--- src/rtl/id_regfile_mp.sv ---
// id_regfile_mp: multi-ported register file with one write port, two read ports
// and registered read data with 1-cycle latency.
// Optional build macro ID_REGFILE_BYPASS_EN: when defined, a read of the address
// being written on the same edge returns the new write data (write-first);
// otherwise the old register content is returned (read-first).
module id_regfile_mp #(
    parameter int unsigned DATA_W     = 32,
    parameter int unsigned ADDR_W     = 5,
    parameter int unsigned ZERO_REG   = 1,
    parameter int unsigned INIT_INDEX = 1
) (
    input  logic              clk,
    input  logic              rst_n,
    input  logic              we,
    input  logic [ADDR_W-1:0] waddr,
    input  logic [DATA_W-1:0] wdata,
    input  logic              ren,
    input  logic [ADDR_W-1:0] raddr_a,
    input  logic [ADDR_W-1:0] raddr_b,
    output logic [DATA_W-1:0] rdata_a,
    output logic [DATA_W-1:0] rdata_b,
    output logic              rvalid
);

    localparam int unsigned DEPTH = 2 ** ADDR_W;

    logic [DATA_W-1:0] mem_q [DEPTH];
    logic [DATA_W-1:0] mem_d [DEPTH];
    logic [DATA_W-1:0] rdata_a_q, rdata_a_d;
    logic [DATA_W-1:0] rdata_b_q, rdata_b_d;
    logic              rvalid_q, rvalid_d;
    logic              wr_ok;
    logic [DATA_W-1:0] rd_a, rd_b;

    // Writes to address 0 are dropped when register 0 is hardwired.
    assign wr_ok = we && !((ZERO_REG != 0) && (waddr == '0));

    // Next-state of the storage array.
    always_comb begin
        for (int i = 0; i < int'(DEPTH); i++) begin
            mem_d[i] = mem_q[i];
        end
        if (wr_ok) begin
            mem_d[waddr] = wdata;
        end
    end

    // Port A read mux: zero register, optional same-edge forwarding, array.
    always_comb begin
        rd_a = mem_q[raddr_a];
`ifdef ID_REGFILE_BYPASS_EN
        if (wr_ok && (waddr == raddr_a)) begin
            rd_a = wdata;
        end
`endif
        if ((ZERO_REG != 0) && (raddr_a == '0)) begin
            rd_a = '0;
        end
    end

    // Port B read mux, identical to port A so equal addresses give equal data.
    always_comb begin
        rd_b = mem_q[raddr_b];
`ifdef ID_REGFILE_BYPASS_EN
        if (wr_ok && (waddr == raddr_b)) begin
            rd_b = wdata;
        end
`endif
        if ((ZERO_REG != 0) && (raddr_b == '0)) begin
            rd_b = '0;
        end
    end

    // Read data holds when ren is low; rvalid is ren delayed by one cycle.
    always_comb begin
        rdata_a_d = rdata_a_q;
        rdata_b_d = rdata_b_q;
        rvalid_d  = ren;
        if (ren) begin
            rdata_a_d = rd_a;
            rdata_b_d = rd_b;
        end
    end

    // State update; reset reloads every register with its index or zero.
    always_ff @(posedge clk or negedge rst_n) begin
        if (!rst_n) begin
            for (int i = 0; i < int'(DEPTH); i++) begin
                mem_q[i] <= (INIT_INDEX != 0) ? DATA_W'(i) : '0;
            end
            rdata_a_q <= '0;
            rdata_b_q <= '0;
            rvalid_q  <= 1'b0;
        end else begin
            for (int i = 0; i < int'(DEPTH); i++) begin
                mem_q[i] <= mem_d[i];
            end
            rdata_a_q <= rdata_a_d;
            rdata_b_q <= rdata_b_d;
            rvalid_q  <= rvalid_d;
        end
    end

    assign rdata_a = rdata_a_q;
    assign rdata_b = rdata_b_q;
    assign rvalid  = rvalid_q;

endmodule
--- config.mk ---
export PLATFORM = asap7
export DESIGN_NAME = id_regfile_mp
export DESIGN_NICKNAME = d
export VERILOG_FILES = /design/src/rtl/id_regfile_mp.sv
export SDC_FILE = /design/constraint.sdc
export NUM_CORES = 2
export LEC_CHECK = 0
export BUFFER_PORTS_ARGS = -buffer_cell BUFx4_ASAP7_75t_R
export CORE_MARGIN = 1.5
export CORE_UTILIZATION = 45
export CORNER = TC
export CTS_BUF_LIST = BUFx16f_ASAP7_75t_R
export CTS_CLUSTER_DIAMETER = 30
export DETAILED_ROUTE_END_ITERATION = 16
export HOLD_SLACK_MARGIN = 2.0
export PLACE_DENSITY = 0.69
export SLEW_MARGIN = 10
export SYNTH_ARGS = -nofsm -noshare
export SYNTH_HDL_FRONTEND = slang
export SYNTH_SLANG_ARGS = --single-unit
--- constraint.sdc ---
# times in ps, capacitances in fF
create_clock -name clk -period 240 [get_ports clk]
set_input_delay 12 -clock clk [delete_from_list [all_inputs] [get_ports clk]]
set_output_delay 12 -clock clk [all_outputs]
set_load 1 [all_outputs]
==> results_dict.tcl <==
set metrics [dict create \
    leakage_nw 770.3 \
    worst_slew_pin_slew_ps 252.0 \
    final_antenna_net_count 0 \
    cap_violations 0 \
    grt_pass1_wl_um 41790 \
    netlist_area_um2 943.0 \
    finalHoldViolations 0 \
    placementRows 169 \
    port_buffers 115 \
    violations "setup timing" \
    hp-class "primary input to flop" \
    drcViolationCount 0 \
    irDropWorstVdd_mv 8.849 \
    gp_congestion 0.6193 \
    fin_nets 8695 \
    max_freq_mhz 3876 \
    path_common_cell "OA211x2" \
    cts_tree "done" \
    hpwl_um 20360 \
    critPathMaxStageDelay_ps 63 \
    hp-start "raddr_b[2]" \
    required_ps 327 \
    wl_per_cell_um 3.253 \
    start_util_pct 45.18 \
    drt_iter0_drc 2546 \
    cts_root_buf "BUFx16f" \
    slew_viol_final 0 \
    synth_warnings 1 \
    htreeDepth 2 \
    status "finished with violations" \
    ff2ff_setup_slack_ps -18 \
    synth_compound_area_share_pct 26.76 \
    yosys.area.top_type "DFFASRHQNx1" \
    synth.top_cell.area_share_pct 42.49 \
    grt_start_max_net_pins 94 \
    start_kind "flop" \
    synth-async-reset-ratio_pct 100.0 \
    die_x_um 48.78 \
    yosys.area_share.simple_pct 21.99 \
    synth_comb_area_leader "compound AO/OA/AOI/OAI gates" \
    fin_skew_ps 12.71 \
    synth_area_per_cell_um2 0.1316 \
    dieArea_um2 2379 \
    core_um2 2087 \
    clk_pin_slew_worst_paths_ps 17 \
    crit_path_max_fanout 2 \
    grt_usage_pct 14.39 \
    crit_path_end_kind "flop" \
    r2r-start "mem_q[888]" \
    maxSlewHeadroom_pct 21.24 \
    critical_path.cell_chain "INVx1 -> OA211x2 -> OR3x1 -> OA211x2 -> OR4x1 -> OA211x2" \
    clk_path_buf_depth 3 \
    powerDensity_nw_per_um2 15870 \
    place_area_um2 1051 \
    wl_um 29660 \
    drive_gt1_share_pct 28.11 \
    firstDrtPassIters 5 \
    io_pins 116 \
    insertion_delay_ps 100 \
    synth_cell_types 36 \
    setup_ws_ps -17.98 \
    fin_crit_sh_pct 107.5 \
    final_area_um2 1090 \
    cts_made_buffers 60 \
    fp.dieH_um 48.78 \
    rr_worst_depth 6 \
    cts_sinks 1057 \
    regToRegEndpoint "rdata_a[24]" \
    synthFlopType "DFFASRHQNx1" \
    grt_pass1_vias 64400 \
    post-route-min-period_ps 258.0 \
    antennaDiodeCount 0 \
    rsz0062_at_grt "true" \
    yosys.area_share.xor_xnor_pct 0 \
    synth_fa_ha_area_share_pct 0 \
    syn_to_final_growth_pct 15.54 \
    holdPathEnd "rdata_b[14]" \
    post-place-ws_ps -54.47 \
    crit_family "compound AO/OA/AOI/OAI gates" \
    vias 77150 \
    synthTopCellsByCount "AO21x1, DFFASRHQNx1, NOR2x1" \
    setup_tns_ps -95.63 \
    synth-seq-cells 1057 \
    yosysMostFrequentCell "AO21x1" \
    crit_arrival_ps 345 \
    synth_area_leaders "DFFASRHQNx1, AO21x1, OA211x2" \
    cp_num_buf_inv 1 \
    whs_path_depth 5 \
    path_class "flop to flop" \
    grt-ovfl-total 0 \
    setup_violations 18 \
    yosysSeqAreaShare_pct 42.49 \
    cp_slowest_cell "DFFASRHQNx1" \
    drt-vias-per-instance 8.463 \
    netlist_instances 7166 \
]
==> through the flow <==
| stage | total power (W) | std cells | hold slack, ps | util [%] |
|---|---|---|---|---|
| 2_1_floorplan | 0.01199 | 8222 | -14.67 | - |
| 3_3_place_gp | 0.01321 | 8831 | 37.22 | 50.38 |
| 3_5_place_dp | 0.01328 | 8831 | 36.95 | 50.38 |
| 4_1_cts | 0.01711 | 9062 | 2.902 | 51.98 |
| 5_1_grt | 0.01774 | 9116 | 14.33 | 52.21 |
| 6_report | 0.01730 | 9116 | 20.48 | 52.21 |
==> metal layers <==
layer,global-route usage (%),vias up,share of wire [%],wire [µm]
M7,0,-,0,0
M6,0,2,0.034,10
M5,2.334,14,2.5,754
M4,4.552,525,17,5134
M3,30.07,7263,49,14670
M2,33.24,43200,31,9090
M1,-,26150,-,-
==> worst reg2reg max path, delay by kind of cell (launching register included) <==
| family | cells | stage delay [ps] |
|---|---|---|
| simple gates | 2 | 67 |
| compound gates | 3 | 105 |
| buf+inv | 1 | 16 |
| flops | 1 | 63 |
==> final cells by class <==
class                      instances  area [µm²]
fill                           10350       997.4
inverter                         614       27.37
clock buffer                      62       19.89
clock inverter                    49       3.966
timing repair buffer            1073       119.4
multi-input combinational       4781       459.7
sequential                      1057       400.7
tap                              423       12.33
tie                             1057       46.23
==> report_power, final <==
group          internal, W  switching (W)
Clock              0.00184        0.00197
Combinational      0.00330        0.00260
Sequential         0.00641        0.00117
Total               0.0115        0.00575
==> worst max-delay path by stage <==
| stage | slack (ps) | to | depth (start not counted) | from |
|---|---|---|---|---|
| floorplan | -12 | rdata_a[24] | 6 | mem_q[792] |
| global placement | -54 | rdata_a[26] | 9 | raddr_a[0] |
| detailed placement | -54 | rdata_a[31] | 9 | raddr_a[0] |
| CTS | -16 | rdata_a[24] | 6 | mem_q[888] |
| global route | -19 | rdata_a[24] | 6 | mem_q[888] |
| finish | -18 | rdata_a[24] | 6 | mem_q[888] |
==> cells by family (layout without fill, tap and decap cells) <==
logic type,Yosys count,after routing
other cells,1,1057
simple gates,2352,2352
buf+inv,1327,1798
flops,1057,1057
compound gates,2429,2429
==> flip-flops by register name, indices dropped and copies added (netlist names) <==
| name | count |
|---|---|
| rvalid | 1 |
| mem_q | 992 |
| rdata_b | 32 |
| rdata_a | 32 |
==> cells in the final DEF, fill, tap and decap left out, types with 43 or more instances in the layout <==
cell type,synthesis,layout
BUFx6f,11,313
OR3x1,219,219
DFFASRHQNx1,1057,1057
AO221x1,125,125
AO21x1,1134,1134
BUFx2,604,87
AND2x2,105,105
AND3x1,45,44
OR4x1,43,43
OA21x2,241,241
BUFx16f,0,62
NAND2x1,817,817
OA211x2,842,842
INVx2,3,49
BUFx4,0,106
INVx1,611,593
NOR2x1,1054,1054
TIEHIx1,1,1057
BUFx3,82,527
==> repair_timing <==
action	CTS	global route
endpoints found under the setup margin	47	46
gates cloned	0	0
pin swaps	46	60
endpoints found under the hold margin	2052	0
gates resized for setup	23	0
setup buffers	33	54
hold buffers	87	0
Power figures use the tool's default switching activity.
